`src/rtl/uart_loopback_fifo.sv`:
```
// RX-to-TX elastic byte buffer: a circular FIFO filled on rx_done and drained
// into the UART transmitter one byte at a time by a small start/busy/done sequencer.
module uart_loopback_fifo #(
    parameter int DEPTH  = 16,
    parameter int DATA_W = 8
) (
    input  logic                    clk,
    input  logic                    reset,
    input  logic [DATA_W-1:0]       rx_data,
    input  logic                    rx_done,
    output logic                    tx_start,
    output logic [DATA_W-1:0]       tx_data,
    input  logic                    tx_busy,
    input  logic                    tx_done,
    output logic [$clog2(DEPTH):0]  count,
    output logic                    empty,
    output logic                    full,
    output logic                    overflow,
    input  logic                    ovf_clr
);

    localparam int AW = $clog2(DEPTH);
    localparam int CW = AW + 1;

    localparam logic [1:0] ST_IDLE      = 2'd0;
    localparam logic [1:0] ST_LAUNCH    = 2'd1;
    localparam logic [1:0] ST_WAIT_BUSY = 2'd2;
    localparam logic [1:0] ST_WAIT_DONE = 2'd3;

    logic [DATA_W-1:0] mem_q [DEPTH];
    logic [AW-1:0]     wptr_q, wptr_d;
    logic [AW-1:0]     rptr_q, rptr_d;
    logic [CW-1:0]     count_q, count_d;
    logic [1:0]        state_q, state_d;
    logic              ovf_q, ovf_d;
    logic              tx_start_q, tx_start_d;
    logic [DATA_W-1:0] tx_data_q, tx_data_d;
    logic              pop_s, wr_s, drop_s;

    assign empty    = (count_q == {CW{1'b0}});
    assign full     = (count_q == CW'(DEPTH));
    assign count    = count_q;
    assign overflow = ovf_q;
    assign tx_start = tx_start_q;
    assign tx_data  = tx_data_q;

    // A pop frees a slot in the same cycle, so a write into a full FIFO is accepted then.
    assign pop_s  = (state_q == ST_IDLE) && !empty && !tx_busy;
    assign wr_s   = rx_done && (!full || pop_s);
    assign drop_s = rx_done && full && !pop_s;

    // Sequencer next state
    always_comb begin
        state_d = state_q;
        case (state_q)
            ST_IDLE: begin
                if (pop_s) state_d = ST_LAUNCH;
                else       state_d = ST_IDLE;
            end
            ST_LAUNCH:    state_d = ST_WAIT_BUSY;
            ST_WAIT_BUSY: begin
                if (tx_busy)      state_d = ST_WAIT_DONE;
                else if (tx_done) state_d = ST_IDLE;
                else              state_d = ST_WAIT_BUSY;
            end
            ST_WAIT_DONE: begin
                if (tx_done) state_d = ST_IDLE;
                else         state_d = ST_WAIT_DONE;
            end
            default:      state_d = ST_IDLE;
        endcase
    end

    // Pointer, count, overflow and output-register next values
    always_comb begin
        wptr_d     = wptr_q;
        rptr_d     = rptr_q;
        count_d    = count_q;
        ovf_d      = ovf_q;
        tx_data_d  = tx_data_q;
        tx_start_d = (state_d == ST_LAUNCH);
        if (wr_s) wptr_d = wptr_q + AW'(1);
        else      wptr_d = wptr_q;
        if (pop_s) begin
            rptr_d    = rptr_q + AW'(1);
            tx_data_d = mem_q[rptr_q];
        end else begin
            rptr_d    = rptr_q;
            tx_data_d = tx_data_q;
        end
        case ({wr_s, pop_s})
            2'b10:   count_d = count_q + CW'(1);
            2'b01:   count_d = count_q - CW'(1);
            default: count_d = count_q;
        endcase
        // Setting has priority so a drop coinciding with a clear is never lost.
        if (drop_s)       ovf_d = 1'b1;
        else if (ovf_clr) ovf_d = 1'b0;
        else              ovf_d = ovf_q;
    end

    // State registers with synchronous active-low reset
    always_ff @(posedge clk) begin
        if (!reset) begin
            state_q    <= ST_IDLE;
            wptr_q     <= {AW{1'b0}};
            rptr_q     <= {AW{1'b0}};
            count_q    <= {CW{1'b0}};
            ovf_q      <= 1'b0;
            tx_start_q <= 1'b0;
            tx_data_q  <= {DATA_W{1'b0}};
        end else begin
            state_q    <= state_d;
            wptr_q     <= wptr_d;
            rptr_q     <= rptr_d;
            count_q    <= count_d;
            ovf_q      <= ovf_d;
            tx_start_q <= tx_start_d;
            tx_data_q  <= tx_data_d;
        end
    end

    // Storage array; contents are deliberately left unreset
    always_ff @(posedge clk) begin
        if (reset && wr_s) begin
            mem_q[wptr_q] <= rx_data;
        end
    end

endmodule

```
`config.mk`:
```
export PLATFORM = asap7
export DESIGN_NAME = uart_loopback_fifo
export DESIGN_NICKNAME = d
export VERILOG_FILES = /design/src/rtl/uart_loopback_fifo.sv
export SDC_FILE = /design/constraint.sdc
export NUM_CORES = 1
export LEC_CHECK = 0
export BUFFER_PORTS_ARGS = -buffer_cell BUFx3_ASAP7_75t_R
export CORE_UTILIZATION = 30
export CORNER = TC
export CTS_BUF_LIST = BUFx16f_ASAP7_75t_R
export DETAILED_ROUTE_END_ITERATION = 12
export GPL_TIMING_DRIVEN = 0
export PLACE_DENSITY_LB_ADDON = 0.05
export SLEW_MARGIN = 20
export SYNTH_ARGS = -nofsm -noshare
export SYNTH_HDL_FRONTEND = slang
export SYNTH_SLANG_ARGS = --single-unit
```
`constraint.sdc`:
```
# times in ps, capacitances in fF
create_clock -name clk -period 480 [get_ports clk]
set_input_delay 24 -clock clk [delete_from_list [all_inputs] [get_ports clk]]
set_output_delay 24 -clock clk [all_outputs]
set_load 1 [all_outputs]
```
`asap7_excerpts/config.mk`:
```
# Excerpt of asap7/config.mk
# A value set with ?= is a default, which the design's own settings replace.
export DONT_USE_CELLS          = *x1p*_ASAP7* *xp*_ASAP7*
export DONT_USE_CELLS          += SDF* ICG*
export MIN_ROUTING_LAYER       ?= M2
export MIN_CLK_ROUTING_LAYER   ?= M4
export MAX_ROUTING_LAYER       ?= M7
```
`asap7_excerpts/tech.lef`:
```
# Excerpt of asap7/lef/asap7_tech_1x_201209.lef
LAYER M2
  TYPE ROUTING ;
  DIRECTION HORIZONTAL ;
  WIDTH 0.018 ;
  PITCH 0.045 0.036 ;
END M2
LAYER M3
  TYPE ROUTING ;
  DIRECTION VERTICAL ;
  PITCH 0.036 ;
  WIDTH 0.018 ;
END M3
LAYER M4
  TYPE ROUTING ;
  DIRECTION HORIZONTAL ;
  PITCH 0.048 ;
  WIDTH 0.024 ;
END M4
LAYER M5
  TYPE ROUTING ;
  DIRECTION VERTICAL ;
  PITCH 0.048 ;
  WIDTH 0.024 ;
END M5
LAYER M6
  TYPE ROUTING ;
  DIRECTION HORIZONTAL ;
  PITCH 0.064 ;
  WIDTH 0.032 ;
END M6
LAYER M7
  TYPE ROUTING ;
  DIRECTION VERTICAL ;
  PITCH 0.064 ;
  WIDTH 0.032 ;
  TYPE ROUTING ;
  DIRECTION VERTICAL ;
END M7
# Excerpt of asap7/lef/asap7sc7p5t_28_R_1x_220121a.lef
SITE asap7sc7p5t
  CLASS CORE ;
  SIZE 0.054 BY 0.270 ;
END asap7sc7p5t
```
`asap7_excerpts/setRC.tcl`:
```
# Excerpt of asap7/setRC.tcl
# kohm/um and fF/um, for estimates until the routed wires are extracted.
set_layer_rc -layer M2 -resistance 4.62311E-02 -capacitance 1.84542E-01
set_layer_rc -layer M3 -resistance 3.63251E-02 -capacitance 1.53955E-01
set_layer_rc -layer M4 -resistance 2.03083E-02 -capacitance 1.89434E-01
set_layer_rc -layer M5 -resistance 1.93005E-02 -capacitance 1.71593E-01
set_layer_rc -layer M6 -resistance 1.18619E-02 -capacitance 1.76146E-01
set_layer_rc -layer M7 -resistance 1.25311E-02 -capacitance 1.47030E-01
set_wire_rc -signal -resistance 3.23151E-02 -capacitance 1.73323E-01
set_wire_rc -clock -resistance 5.13971E-02 -capacitance 1.44549E-01
```
`asap7_excerpts/cells.lib`:
```
/* Excerpt of the cell library that the flow read, with its values unchanged. Cells: for some kinds
   of gate, the type with the most instances after synthesis of run 1. Some cells of the worst setup
   path after synthesis of run 1 are included. Some of that path's arcs have their delay table, in
   full. Further tables are examples, with their first few index points only. All files have the
   units and conditions of the first. Other cells, attributes and tables are omitted. */
/* asap7/lib/NLDM/asap7sc7p5t_OA_RVT_TT_nldm_211120.lib.gz */
library (asap7sc7p5t_OA_RVT_TT_nldm_211120) {
  delay_model : table_lookup;
  capacitive_load_unit (1,ff);
  leakage_power_unit : "1pW";
  time_unit : "1ps";
  voltage_unit : "1V";
  nom_temperature : 25;
  nom_voltage : 0.7;
  operating_conditions (PVT_0P7V_25C) {
    process : 1;
    temperature : 25;
    voltage : 0.7;
  }
  lu_table_template (delay_template_7x7_x1) {
    variable_1 : input_net_transition;
    variable_2 : total_output_net_capacitance;
  }
  cell (OA21x2_ASAP7_75t_R) {
    area : 0.10206;
    leakage_power () {
      value : 177.822;
    }
    pin (Y) {
      direction : output;
      function : "(A1 * B) + (A2 * B)";
      timing () {
        related_pin : "A2";
        timing_sense : positive_unate;
        timing_type : combinational;
        cell_rise (delay_template_7x7_x1) {
          index_1 ("5, 10, 20, 40, 80, 160, 320");
          index_2 ("1.44, 2.88, 5.76, 11.52, 23.04, 46.08, 92.16");
          values ( \
            "20.4887, 24.1613, 30.5242, 42.2934, 65.2524, 110.895, 202.052", \
            "21.9589, 25.6327, 31.9927, 43.7654, 66.7226, 112.372, 203.535", \
            "25.0815, 28.7889, 35.1427, 46.9353, 69.8954, 115.543, 206.698", \
            "30.4579, 34.2161, 40.6171, 52.3912, 75.3931, 120.895, 212.078", \
            "37.5219, 41.3087, 47.7612, 59.6693, 82.7728, 128.479, 219.645", \
            "46.9983, 50.9958, 57.5729, 69.4294, 92.5003, 138.457, 229.699", \
            "59.203, 63.6629, 70.8794, 82.654, 105.725, 151.373, 243.092" \
          );
        }
      }
    }
    pin (A1) {
      direction : input;
      capacitance : 0.554684;
    }
    pin (A2) {
      direction : input;
      capacitance : 0.584891;
    }
    pin (B) {
      direction : input;
      capacitance : 0.572654;
    }
  }
}
/* asap7/lib/NLDM/asap7sc7p5t_SEQ_RVT_TT_nldm_220123.lib */
library (asap7sc7p5t_SEQ_RVT_TT_nldm_220123) {
  power_lut_template (passive_power_template_7x1) {
    variable_1 : input_transition_time;
  }
  cell (DFFHQNx1_ASAP7_75t_R) {
    area : 0.2916;
    leakage_power () {
      value : 229.737;
    }
    pin (QN) {
      direction : output;
      function : "IQN";
    }
    pin (CLK) {
      direction : input;
      capacitance : 0.474736;
      internal_power () {
        when : "(!D * !QN)";
        fall_power (passive_power_template_7x1) {
          index_1 ("5, 10, 20");
          values ( \
            "0.573837, 0.570405, 0.564506" \
          );
        }
      }
    }
    pin (D) {
      direction : input;
      capacitance : 0.558822;
    }
    ff (IQN,IQNN) {
      clocked_on : "CLK";
      next_state : "!D";
    }
  }
}
/* asap7/lib/NLDM/asap7sc7p5t_SIMPLE_RVT_TT_nldm_211120.lib.gz */
library (asap7sc7p5t_SIMPLE_RVT_TT_nldm_211120) {
  lu_table_template (delay_template_7x7_x1) {
    variable_1 : input_net_transition;
    variable_2 : total_output_net_capacitance;
  }
  cell (NAND2x1_ASAP7_75t_R) {
    area : 0.08748;
    leakage_power () {
      value : 91.2355;
    }
    pin (Y) {
      direction : output;
      function : "(!A) + (!B)";
    }
    pin (A) {
      direction : input;
      capacitance : 0.990183;
    }
    pin (B) {
      direction : input;
      capacitance : 0.990331;
    }
  }
  cell (OR3x1_ASAP7_75t_R) {
    area : 0.08748;
    pin (Y) {
      direction : output;
      function : "(A) + (B) + (C)";
      timing () {
        related_pin : "B";
        timing_sense : positive_unate;
        timing_type : combinational;
        cell_fall (delay_template_7x7_x1) {
          index_1 ("5, 10, 20, 40, 80, 160, 320");
          index_2 ("0.72, 1.44, 2.88, 5.76, 11.52, 23.04, 46.08");
          values ( \
            "27.4302, 31.0292, 36.947, 47.2419, 66.3424, 103.807, 178.462", \
            "28.5706, 32.1562, 38.094, 48.3869, 67.5059, 104.964, 179.622", \
            "30.9661, 34.5532, 40.4876, 50.7821, 69.9154, 107.366, 182.025", \
            "35.4464, 39.0772, 45.0603, 55.3883, 74.5117, 111.955, 186.613", \
            "42.1911, 46.0072, 52.2006, 62.8343, 82.1971, 119.682, 194.327", \
            "52.2049, 56.285, 62.7755, 73.5906, 93.0974, 131.046, 205.641", \
            "67.7803, 72.1708, 79.2073, 90.3937, 110.074, 147.822, 223.104" \
          );
        }
      }
    }
    pin (A) {
      direction : input;
      capacitance : 0.591509;
    }
    pin (B) {
      direction : input;
      capacitance : 0.553062;
    }
    pin (C) {
      direction : input;
      capacitance : 0.553348;
    }
  }
}
```
# After elaboration in Yosys (flattened, before gate mapping)
# Memory sizes are Yosys's and may differ from the RTL's. A register that Yosys moved wholly into a read port is not among the register bits.
# Index checks and enable logic that the tools add are counted.
[classes] addsub=4 n_eq_ne=7 mux=10 n_reduce_logical=16
[ops] operator="$pmux 5 s2" n=1
[ops] operator="$add 4x1->4 const B" n=2
[ops] operator="$pmux 2 s4" n=1
[ops] operator="$eq 2x1->1 const B" n=3
[ops] operator="$eq 2x2->1 const B" n=3
[ops] operator="$logic_and 1x1->1" n=6
[ops] operator="$mux 2" n=3
[ops] operator="$add 5x1->5 const B" n=1
[ops] operator="$eq 5x5->1 const B" n=1
[ops] operator="$logic_not 1->1" n=5
[ops] operator="$logic_not 5->1" n=1
[ops] operator="$mux 1" n=5
[ops] operator="$sub 5x1->5 const B" n=1
[ops] operator="$reduce_bool 2->1" n=2
[ops] operator="$logic_not 2->1" n=1
[ops] operator="$logic_or 1x1->1" n=1
[totals] reg_bits=17 mem_bits_rw=128 out_inout_bits=17 n_memories=1
[mem_list] memory="mem_q" words=16 width=8 rd=1 rd_clocked_by_memory_dff=1 write_ports=1 line_no="30" rtl="logic [DATA_W-1:0] mem_q [DEPTH];"

# Logic depth before layout (Yosys ltp)
# Gate-level depths: netlist of run 1.
[logic_depth] depth_word=9 ltp_mapped=11 depth_no_buf=11

# Worst setup path after synthesis of run 1
# OpenSTA, ideal clock, no wires.
[synth_path] kind="flip-flop to flip-flop" startpoint="register count_q[2] (netlist: count[2])" endpoint="register count_q[3] (netlist: count[3])" setup_ps=17.9 arrival_ps=354.2 required_ps=462.1 path_slack_ps=107.9 stages_incl_launch_ff=12 n_path_buf=0 cell_sequence="DFFHQNx1 -> AND5x2 -> NOR3x1 -> NAND2x1 -> INVx1 -> FAx1 -> INVx1 -> FAx1 -> INVx1 -> OR3x1 -> AOI21x1 -> OA21x2"
[synth_via] elab_chain_cells=8 elab_cells_between_ends=14 classes_between="add/sub (2); eq/ne (3); mux (1); reduce/logical (8)"
[synth_rtl] item="start, declared" line_no="33" rtl="logic [CW-1:0] count_q, count_d;"
[synth_rtl] item="start signal, assigned" line_no="108" rtl="count_q <= {CW{1'b0}};"
[synth_rtl] item="start signal, assigned" line_no="116" rtl="count_q <= count_d;"
[synth_rtl] item="$logic_not 5->1 *" line_no="40" rtl="assign empty = (count_q == {CW{1'b0}});"
[synth_rtl] item="net empty" line_no="16" rtl="output logic empty,"
[synth_rtl] item="$logic_not 1->1 *" line_no="48" rtl="assign pop_s = (state_q == ST_IDLE) && !empty && !tx_busy;"
[synth_rtl] item="$logic_and 1x1->1 * (2 in a row)" line_no="48"
[synth_rtl] item="$logic_or 1x1->1" line_no="49" rtl="assign wr_s = rx_done && (!full || pop_s);"
[synth_rtl] item="$logic_and 1x1->1" line_no="49"
[synth_rtl] item="$eq 2x1->1 or $eq 2x2->1 (tied branches)" line_no="91" rtl="case ({wr_s, pop_s})"
[synth_rtl] item="$pmux 5 s2 or $reduce_bool 2->1 (tied branches)"
# The timed path passes the listed nets; every way through them passes the cells marked *.
# A chain may end at the register's enable or synchronous reset.

# Worst setup path after layout of run 1
[layout_path] startpoint="register count_q[2] (netlist: count[2])" endpoint="register count_q[3] (netlist: count[3])"
[layout_via] elab_chain_cells=8 elab_cells_between_ends=14 classes_between="add/sub (2); eq/ne (3); mux (1); reduce/logical (8)"
[layout_rtl] item="$logic_not 5->1" line_no="40"
[layout_rtl] item="$logic_not 1->1" line_no="48"
[layout_rtl] item="$logic_and 1x1->1 (2 in a row)" line_no="48"
[layout_rtl] item="$logic_or 1x1->1" line_no="49"
[layout_rtl] item="$logic_and 1x1->1" line_no="49"
[layout_rtl] item="$eq 2x1->1 or $eq 2x2->1 (tied branches)" line_no="91"
[layout_rtl] item="$pmux 5 s2 or $reduce_bool 2->1 (tied branches)"
# Several ways; a longest one is shown, not always the timed one.

# Cells and area after synthesis of run 1, for the excerpt's cell types
[synth_cells_by_type] lib_cell="NAND2x1" n=202 area_um2=17.671
[synth_cells_by_type] lib_cell="DFFHQNx1" n=153 area_um2=44.615
[synth_cells_by_type] lib_cell="OA21x2" n=123 area_um2=12.553
[synth_cells_by_type] lib_cell="OR3x1" n=16 area_um2=1.400
[synth_cells_by_type] lib_cell="types not in the excerpt (26)" n=332 area_um2=30.370
[synth_cells_by_type] lib_cell="total" n=826 area_um2=106.609

# Worst setup path after synthesis of run 1, arc by arc
# OpenSTA, ideal clock, no wires.
[synth_launch] kind="flip-flop to flip-flop" launch_clock_arrival_ps=0.0
[synth_arcs] lib_cell="DFFHQNx1" pins="CLK->QN" edge_in_out="rise->rise" in_slew_ps=0.0 load_cap_fF=2.71 cell_delay_ps=57.0 t_out_ps=57.0
[synth_arcs] lib_cell="AND5x2" pins="D->Y" edge_in_out="rise->rise" in_slew_ps=35.7 load_cap_fF=2.77 cell_delay_ps=48.8 t_out_ps=105.8
[synth_arcs] lib_cell="NOR3x1" pins="B->Y" edge_in_out="rise->fall" in_slew_ps=22.7 load_cap_fF=4.58 cell_delay_ps=29.5 t_out_ps=135.3
[synth_arcs] lib_cell="NAND2x1" pins="B->Y" edge_in_out="fall->rise" in_slew_ps=44.1 load_cap_fF=3.27 cell_delay_ps=32.7 t_out_ps=168.0
[synth_arcs] lib_cell="INVx1" pins="A->Y" edge_in_out="rise->fall" in_slew_ps=39.0 load_cap_fF=3.49 cell_delay_ps=26.5 t_out_ps=194.5
[synth_arcs] lib_cell="FAx1" pins="CI->CON" edge_in_out="fall->rise" in_slew_ps=31.2 load_cap_fF=1.16 cell_delay_ps=30.3 t_out_ps=224.8
[synth_arcs] lib_cell="INVx1" pins="A->Y" edge_in_out="rise->fall" in_slew_ps=44.3 load_cap_fF=1.96 cell_delay_ps=21.0 t_out_ps=245.8
[synth_arcs] lib_cell="FAx1" pins="CI->CON" edge_in_out="fall->rise" in_slew_ps=23.4 load_cap_fF=1.16 cell_delay_ps=27.8 t_out_ps=273.6
[synth_arcs] lib_cell="INVx1" pins="A->Y" edge_in_out="rise->fall" in_slew_ps=43.3 load_cap_fF=0.55 cell_delay_ps=12.5 t_out_ps=286.1
[synth_arcs] lib_cell="OR3x1" pins="B->Y" edge_in_out="fall->fall" in_slew_ps=13.7 load_cap_fF=1.65 cell_delay_ps=33.9 t_out_ps=320.1
[synth_arcs] lib_cell="AOI21x1" pins="A1->Y" edge_in_out="fall->rise" in_slew_ps=18.3 load_cap_fF=0.58 cell_delay_ps=12.1 t_out_ps=332.2
[synth_arcs] lib_cell="OA21x2" pins="A2->Y" edge_in_out="rise->rise" in_slew_ps=17.5 load_cap_fF=0.56 cell_delay_ps=22.0 t_out_ps=354.2
[synth_capture] arrival_ps=354.2 required_ps=462.1 path_slack_ps=107.9

==> results of run 1 <==
[Yosys cell counts]
| master | instances | share of area (%) |
|---|---|---|
| OA33x2 | 16 | 2.2 |
| INVx3 | 1 | 0.068 |
| OR5x1 | 3 | 0.33 |
| NOR3x1 | 1 | 0.15 |
| AND5x2 | 1 | 0.27 |
| INVx2 | 1 | 0.055 |
| XNOR2x2 | 2 | 0.30 |
| INVx1 | 92 | 3.8 |
| AO22x1 | 1 | 0.12 |
| AND2x2 | 17 | 1.4 |
| NOR2x1 | 1 | 0.082 |
| FAx1 | 2 | 0.38 |
| OR3x1 | 16 | 1.3 |
| OA21x2 | 123 | 12 |
| BUFx4f | 4 | 0.44 |
| AND3x1 | 5 | 0.41 |
| XOR2x2 | 1 | 0.15 |
| NAND2x1 | 202 | 17 |
| DFFHQNx1 | 153 | 42 |
| OR4x1 | 11 | 1.1 |
| AO21x1 | 22 | 1.8 |
| AOI21x1 | 1 | 0.11 |
| BUFx3 | 17 | 1.4 |
| OA211x2 | 76 | 8.3 |
| OR2x2 | 2 | 0.16 |
| BUFx12f | 4 | 0.98 |
| BUFx6f | 13 | 1.8 |
| AND4x1 | 3 | 0.29 |
| OAI21x1 | 2 | 0.22 |
| BUFx2 | 33 | 2.3 |
[sequential cells by signal, summed over array words and instances (netlist names)]
name      cells
tx_start      1
mem_q       128
wptr_q        4
overflow      1
count         5
state_q       2
rptr_q        4
tx_data       8
[area by class of cell]
type,count,share of cell area [%]
multi-input combinational,508,41.5
sequential,153,36.6
clock buffer,23,6.06
buffer,71,6.00
inverter,94,3.41
tap,138,3.30
timing repair buffer,38,2.62
clock inverter,9,0.455
[final timing paths]
kind | endpoint | slack (ps) | from
worst max-delay path | count[3] | 71 | count[2]
worst min-delay path | overflow | 5 | ovf_clr
worst max register to register | count[3] | 71 | count[2]
worst min register to register | mem_q[9][0] | 66 | mem_q[9][0]
[metal layers]
metal	GRT usage [%]	wire, um	vias up
M7	0	0	-
M6	0	0	0
M5	1.87	49	0
M4	1.57	105	43
M3	16.2	1360	235
M2	17.5	1180	4184
M1	-	-	2862
[cells in the final DEF, fill, tap and decap left out, types with 2 or more instances in the layout]
cell      Yosys  layout
BUFx16f       0      23
INVx2         1       8
DFFHQNx1    153     153
INVx1        92      93
BUFx3        17      46
BUFx2        33      42
BUFx6f       13      13
OR4x1        11      11
OAI21x1       2       2
OA33x2       16      16
AO21x1       22      22
AND3x1        5       5
NAND2x1     202     202
OA21x2      123     123
OA211x2      76      76
OR3x1        16      16
AND4x1        3       3
XNOR2x2       2       2
BUFx12f       4       4
OR2x2         2       2
OR5x1         3       3
BUFx4f        4       4
AND2x2       17      17
FAx1          2       2
[critical path: cells and delay by family (launching register included)]
family          cells  cell delay (ps)
compound gates      2               35
fa+ha+maj           2               66
buf+inv             3               66
flops               1               63
simple gates        4              165
[power by group through the flow]
stage | logic [mW] | clock network, mW | registers, mW
final | 0.445 | 0.504 | 0.543
after global routing | 0.468 | 0.520 | 0.546
after CTS | 0.447 | 0.509 | 0.543
after detailed placement | 0.444 | 0 | 0.553
after global placement | 0.442 | 0 | 0.552
after floorplan | 0.355 | 0 | 0.547
[cell families (layout without fill, tap and decap cells)]
family | Yosys count | after routing
compound gates | 241 | 241
xor+xnor | 3 | 3
fa+ha+maj | 2 | 2
buf+inv | 165 | 235
flops | 153 | 153
simple gates | 262 | 262
[through the flow]
| step | util [%] | instances | instance area (sq um) | hold WS [ps] |
|---|---|---|---|---|
| 2_1_floorplan | - | 826 | 107 | 32.2 |
| 3_3_place_gp | 32.3 | 993 | 113 | 56.0 |
| 3_5_place_dp | 32.3 | 993 | 113 | 56.3 |
| 4_1_cts | 34.8 | 1034 | 122 | 2.46 |
| 5_1_grt | 34.8 | 1034 | 122 | 4.65 |
| 6_report | 34.8 | 1034 | 122 | 4.67 |
==> impl_metrics.yaml, run 1 <==
timing:
  rsz0062_at_grt: "false"
  hold_viol: 0
  report.final.slew_viol_count: 0
  max_slew_margin_pct: 74.7
  worstMarginPinSlew_ps: 81.0
  setup_ws_ps: 71.3
  setup_violations: 0
  min_period_ps: 409
  worst_clock_skew_ps: 6.80
  clock.fmax_mhz: 2450
  setup_tns_ps: 0
  period_share_pct: 85.1
drt:
  drtIter0Drc: 143
  routed_via_density: 7.08
  vias: 7324
  routed_wirelength_um: 2690
  drtPass1Iterations: 4
  ant_nets: 0
  routedWlPerCell_um: 2.60
  drcViolationCount: 0
synth:
  synth_nets: 842
  syn_avg_cell_area_sq_um: 0.129
  synth_comb_area_leader: "compound AO/OA/AOI/OAI gates"
  ys_seq_elements: 153
  synth-compound-area-share_pct: 24.5
  synth_fa_ha_area_share_pct: 0.383
  synthXorXnorAreaFrac_pct: 0.451
  yosys_warnings: 1
  synthSimpleGateAreaFrac_pct: 22.0
  syn_inst: 826
  ys_types: 30
  synth_seq_area_share_pct: 41.8
  synth_area_sq_um: 107
pwr:
  clkPwrFrac_pct: 33.8
  peakVddDrop_mv: 4.71
  power.switching_uw: 430
  combPwrFrac_pct: 29.8
  p_int_mw: 1.06
  p_per_area_mw_per_mm2: 12200
  p_leak_nw: 122
  p_total_mw: 1.49
  p_sw_share_pct: 28.9
  p_seq_share_pct: 36.4
cts:
  cts-hold-fix-buffers: 9
  cts_tree: "built"
  cts_setup_buffers: 0
  cts_resized: 0
  root_buffer: "BUFx16f"
  cts_buffers: 17
  cts.reportedPaths.clkPinSlew_ps: 13
  cts_buffer_depth: 2
  cts_sinks: 153
  clock_latency_ps: 62
  htreeDepth: 4
grt:
  grt_use_total_pct: 7.67
  grt_max_degree: 17
  grt_pass1_wl_um: 3980
  grt.overflow.total: 0
  grt_pass1_vias: 6910
setup_path:
  worstSetupEndpointType: "register"
  path_cells: "AND5x2 -> NOR3x1 -> NAND2x1 -> INVx1 -> FAx1 -> INVx1 -> FAx1 -> INVx1 -> OR3x1 -> AOI21x1 -> OA21x2"
  critPathLaunchType: "register"
  cpMaxStageDelayCell: "DFFHQNx1"
  cp.arrival_ps: 460
  path_max_fanout: 7
  required_ps: 532
  critPathKind: "register to register"
  crit_top_cell: "INVx1"
  max_stage_delay_ps: 63
  r2r_cells: 11
hold_path:
  min_path_cells: 4
  min-delay-path-class: "primary input to register"
floorplan:
  core_sq_um: 350
  die_area_sq_um: 435
  start_util_pct: 30.5
  pin_count: 31
  die_y_um: 20.9
  core.rowCount: 69
  dieWidth_um: 20.9
layout:
  final_nets: 899
  drive_gt1_share_pct: 42.4
  diodes: 0
  seqCellArea_sq_um: 44.6
  area_growth_pct: 14.2
  multi_input_area_sq_um: 50.5
  n_fill_cell: 1681
place:
  place_congestion: 0.555
  place_ws_ps: 69.1
  port_buffers: 29
  hpwl_um: 2050
run_status:
  status: "finished clean"
run:
  maxCapViolCount: 0
Power figures use the tool's default switching activity.
==> inputs of run 2 (changes only) <==
Settings changed: CORE_ASPECT_RATIO set to 0.8.
==> run 2 against run 1 <==
  * Register-to-register slack improved by 2 ps
  * Non-clock buffer count did not move
  * Largest cell class unchanged
  * Largest power group unchanged
  * Highest routed layer unchanged
  * Fmax rose by 0.41%
==> impl_metrics.yaml, run 2 (synthesis gave the netlist of run 1 again) <==
cts:
  cts_buffer_depth: 2
  htreeDepth: 4
  cts_tree: "built"
  cts_buffers: 17
  cts_sinks: 153
  cts_resized: 0
  cts.reportedPaths.clkPinSlew_ps: 13
  clock_latency_ps: 64
  root_buffer: "BUFx16f"
timing:
  min_period_ps: 407
  hold_viol: 0
  max_slew_margin_pct: 73.3
  hold_slack_ps: 5.22
  worstMarginPinSlew_ps: 85.6
  setup_tns_ps: 0
  rsz0062_at_grt: "false"
  period_share_pct: 84.8
  setup_violations: 0
  worst_clock_skew_ps: 6.45
  report.final.slew_viol_count: 0
  clock.fmax_mhz: 2460
layout:
  stdcell_area_sq_um: 121
  final_common_cell: "NAND2x1"
  drive_gt1_share_pct: 42.2
  area_growth_pct: 13.2
  diodes: 0
  layout_common_cells: "NAND2x1, DFFHQNx1, OA21x2"
  largest_register_ffs: 128
  regMostFlops: "mem_q"
  n_fill_cell: 1638
  final_nets: 899
drt:
  routedWlPerCell_um: 2.70
  wl_m2_um: 1240
  routed_wirelength_um: 2750
  drcViolationCount: 0
  wl_m4_um: 172
  vias: 7508
  ant_nets: 0
  route.m3.wl_um: 1270
  drtPass1Iterations: 4
  drtIter0Drc: 202
  routed_via_density: 7.37
place:
  dpl_cell_area_sq_um: 113
  place_congestion: 0.588
  port_buffers: 29
  hpwl_um: 2060
hold_path:
  min_to: "mem_q[7][6]"
  min_path_cells: 3
  min-delay-path-class: "primary input to register"
  worstHoldStart: "rx_data[6]"
grt:
  grt_pass1_wl_um: 3970
  grt_use_total_pct: 7.63
  grt.overflow.total: 0
  grt_max_degree: 17
  grt_pass1_vias: 6812
run_status:
  status: "finished clean"
floorplan:
  die_y_um: 18.9
  start_util_pct: 30.3
  die_area_sq_um: 435
  core.rowCount: 62
  dieWidth_um: 23.1
  pin_count: 31
  core_sq_um: 352
setup_path:
  r2r_cells: 11
  cp.arrival_ps: 459
  required_ps: 532
  r2r_start: "count[2]"
  rrSetupSlack_ps: 73
  critPathKind: "register to register"
  worstSetupEndpointType: "register"
  path_max_fanout: 7
  reg2reg_to: "count[3]"
  critPathLaunchType: "register"
run:
  maxCapViolCount: 0
pwr:
  peakVddDrop_mv: 3.95
  p_leak_nw: 121
  p_per_area_mw_per_mm2: 12100
-- run 2: cell types whose count changed in the layout (fill, tap and decap cells not counted), sizes merged --
cell | previous run | this run
INV | 103 | 105
BUF | 132 | 129
-- run 2: timing repair --
action                                  in CTS  in global routing
hold endpoints to repair                    49                  0
hold buffers                                 9                  0
setup buffers                                0                  0
endpoints found under the setup margin       0                  0
-- run 2: stage by stage --
stage	util, %	std cells	power, mW	setup slack [ps]
floorplan	-	826	0.902	108
global placement	32.1	979	1.00	70.0
detailed placement	32.1	979	1.00	71.2
CTS	34.3	1019	1.47	74.9
global route	34.3	1019	1.50	57.4
finish	34.3	1019	1.46	73.0
-- run 2: layout make-up --
type                            count  area, sq um  share of cell area [%]
Buffer                             71         7.30                    6.06
Multi-Input combinational cell    508         50.5                    41.9
Clock inverter                     11        0.802                   0.665
Timing Repair Buffer               38         3.19                    2.65
Clock buffer                       20         6.42                    5.32
Sequential cell                   153         44.6                    37.0
Tap cell                          124         3.62                    3.00
Inverter                           94         4.16                    3.44
-- run 2: routing by layer --
layer	track usage, %	up-vias	share of wire (%)
M1	-	2861	-
M2	18.5	4185	45
M3	14.5	406	46
M4	2.53	56	6.3
M5	1.79	0	2.3
M6	0	0	0
M7	0	-	0
-- run 2: critical path, stage by stage, from the launching register on --
cell      delay [ps]
DFFHQNx1          63
AND5x2            50
NOR3x1            40
NAND2x1           41
INVx1             29
FAx1              34
INVx1             23
FAx1              31
INVx1             13
OR3x1             35
AOI21x1           13
OA21x2            23
-- run 2: power breakdown --
| part | switching (mW) | internal [mW] |
|---|---|---|
| logic | 0.215 | 0.236 |
| clock network | 0.174 | 0.292 |
| registers | 0.0483 | 0.494 |
| total | 0.437 | 1.02 |
-- run 2: worst max-delay path by stage --
stage                    end  slack (ps)     start  cells after the start
finish              count[3]          73  count[2]                     11
global route        count[3]          57  count[2]                     11
CTS                 count[3]          75  count[2]                     11
detailed placement  count[3]          71  count[2]                     11
global placement    count[3]          70  count[2]                     11
floorplan           count[3]         108  count[2]                     11
==> inputs of run 3 (changes only) <==
Clock period 480 ps to 400 ps, I/O delays scaled along.
==> run 3 against run 2 <==
  * Non-clock buffer count rose by 8
  * Die area did not move
  * Final cell count rose by 0.79%
  * Utilization rose by 0.21 points
  * Wire length rose by 0.47%
  * Sequential share of layout area fell by 0.22 points
  * Sequential cell count did not move
  * Largest cell class unchanged
  * Final area rose by 0.60%
  * Via count rose by 0.91%
  * Total power rose by 20%
  * Hold slack got worse by 3.4 ps
  * Combinational power rose by 22%
==> impl_metrics.yaml, run 3 (synthesis gave the netlist of run 1 again) <==
timing:
  report.final.slew_viol_count: 0
  max_slew_margin_pct: 72.6
  rsz0062_at_grt: "false"
  period_share_pct: 94.0
  worstMarginPinSlew_ps: 87.6
  hold_viol: 0
  setup_violations: 0
  worst_clock_skew_ps: 7.08
  clock.fmax_mhz: 2660
  min_period_ps: 376
setup_path:
  critPathKind: "register to register"
  critPathLaunchType: "register"
  r2r_cells: 11
  r2r_start: "count[2]"
  cpMaxStageDelayCell: "DFFHQNx1"
  path_cells: "AND5x2 -> NOR3x2 -> NAND2x1 -> INVx1 -> FAx1 -> INVx1 -> FAx1 -> INVx1 -> OR3x1 -> AOI21x1 -> OA21x2"
  max_stage_delay_ps: 63
  path_max_fanout: 7
  required_ps: 453
  rrSetupSlack_ps: 24
  cp.arrival_ps: 429
  critPathTopFamily: "simple AND/OR/NAND/NOR gates"
  worstSetupEndpointType: "register"
  reg2reg_to: "count[3]"
  crit_cells: 11
  crit_top_cell: "INVx1"
  cp_num_buf_inv: 3
drt:
  drtPass1Iterations: 6
  wl_m2_um: 1230
  drtIter0Drc: 171
  routed_wirelength_um: 2760
  wl_m4_um: 183
  routedWlPerCell_um: 2.69
  routed_via_density: 7.38
  ant_nets: 0
  vias: 7576
  drcViolationCount: 0
  route.m3.wl_um: 1280
floorplan:
  start_util_pct: 30.3
  core.rowCount: 62
  pin_count: 31
  dieWidth_um: 23.1
  core_sq_um: 352
  die_area_sq_um: 435
  die_y_um: 18.9
cts:
  cts_tree: "built"
  cts_sinks: 153
  cts_buffer_depth: 2
  cts.reportedPaths.clkPinSlew_ps: 13
  clock_latency_ps: 63
  htreeDepth: 4
  root_buffer: "BUFx16f"
  cts_buffers: 17
layout:
  final_common_cell: "NAND2x1"
  regMostFlops: "mem_q"
  area_growth_pct: 13.8
  largest_register_ffs: 128
  layout_common_cells: "NAND2x1, DFFHQNx1, OA21x2"
  final_nets: 907
  drive_gt1_share_pct: 42.9
  diodes: 0
  finalCoreUtilization_pct: 34.5
pwr:
  peakVddDrop_mv: 4.72
  p_per_area_mw_per_mm2: 14500
  p_leak_nw: 122
  p_total_mw: 1.76
grt:
  grt_max_degree: 17
  grt.overflow.total: 0
  grt_pass1_vias: 6858
  grt_pass1_wl_um: 3990
  grt_use_total_pct: 7.66
place:
  hpwl_um: 2060
  port_buffers: 29
  place_congestion: 0.588
run:
  maxCapViolCount: 0
hold_path:
  worstHoldStart: "rx_data[5]"
  min_path_cells: 3
  min-delay-path-class: "primary input to register"
  min_to: "mem_q[9][5]"
run_status:
  status: "finished clean"
-- run 3: repair_timing --
item,4_1_cts,5_1_grt
setup buffers,1,0
resized for setup,0,1
pin swaps,1,0
endpoints found under the hold margin,51,0
setup endpoints to repair,1,1
hold buffers,16,0
-- run 3: metal layers --
| layer | share of wire [%] | global-route usage (%) |
|---|---|---|
| M2 | 45 | 18.5 |
| M3 | 46 | 14.6 |
| M4 | 6.6 | 2.55 |
| M5 | 2.4 | 1.77 |
| M6 | 0 | 0 |
| M7 | 0 | 0 |
-- run 3: metrics by stage --
| stage | hold slack [ps] | setup slack, ps | std cells | setup TNS [ps] | instance area, sq um |
|---|---|---|---|---|---|
| final | 1.79 | 24.0 | 1027 | 0 | 121 |
| after CTS | 0.137 | 10.6 | 1027 | 0 | 121 |
| after floorplan | 28.2 | 27.9 | 826 | 0 | 107 |
| after global routing | 1.05 | 8.07 | 1027 | 0 | 121 |
| after global placement | 52.3 | -10.0 | 979 | -12.0 | 113 |
| after detailed placement | 52.3 | -8.82 | 979 | -9.28 | 113 |
-- run 3: cell type report --
type | count | area [sq um]
fillers | 1639 | 230
multi-input cells | 508 | 50.7
flip-flops and latches | 153 | 44.6
plain buffers | 71 | 7.30
clock buffers | 20 | 6.42
inverters | 94 | 4.16
repair buffers | 46 | 3.79
well taps | 124 | 3.62
clock inverters | 11 | 0.802
-- run 3: worst max-delay path by stage --
stage / from / to / slack, ps
after floorplan: count[2] / count[3] / 28
after global placement: count[2] / count[3] / -10
after detailed placement: count[2] / count[3] / -9
after CTS: count[2] / count[3] / 11
after global routing: count[2] / count[3] / 8
final: count[2] / count[3] / 24
-- run 3: tightest hold or removal path, cell delays in order --
cell,delay (ps)
BUFx2,15
BUFx3,21
OA21x2,24
-- run 3: report_power, final --
group | internal (mW) | leakage, nW | total, mW | switching [mW]
registers | 0.593 | 33.9 | 0.651 | 0.0579
logic | 0.286 | 76.5 | 0.547 | 0.260
clock network | 0.350 | 11.1 | 0.559 | 0.209
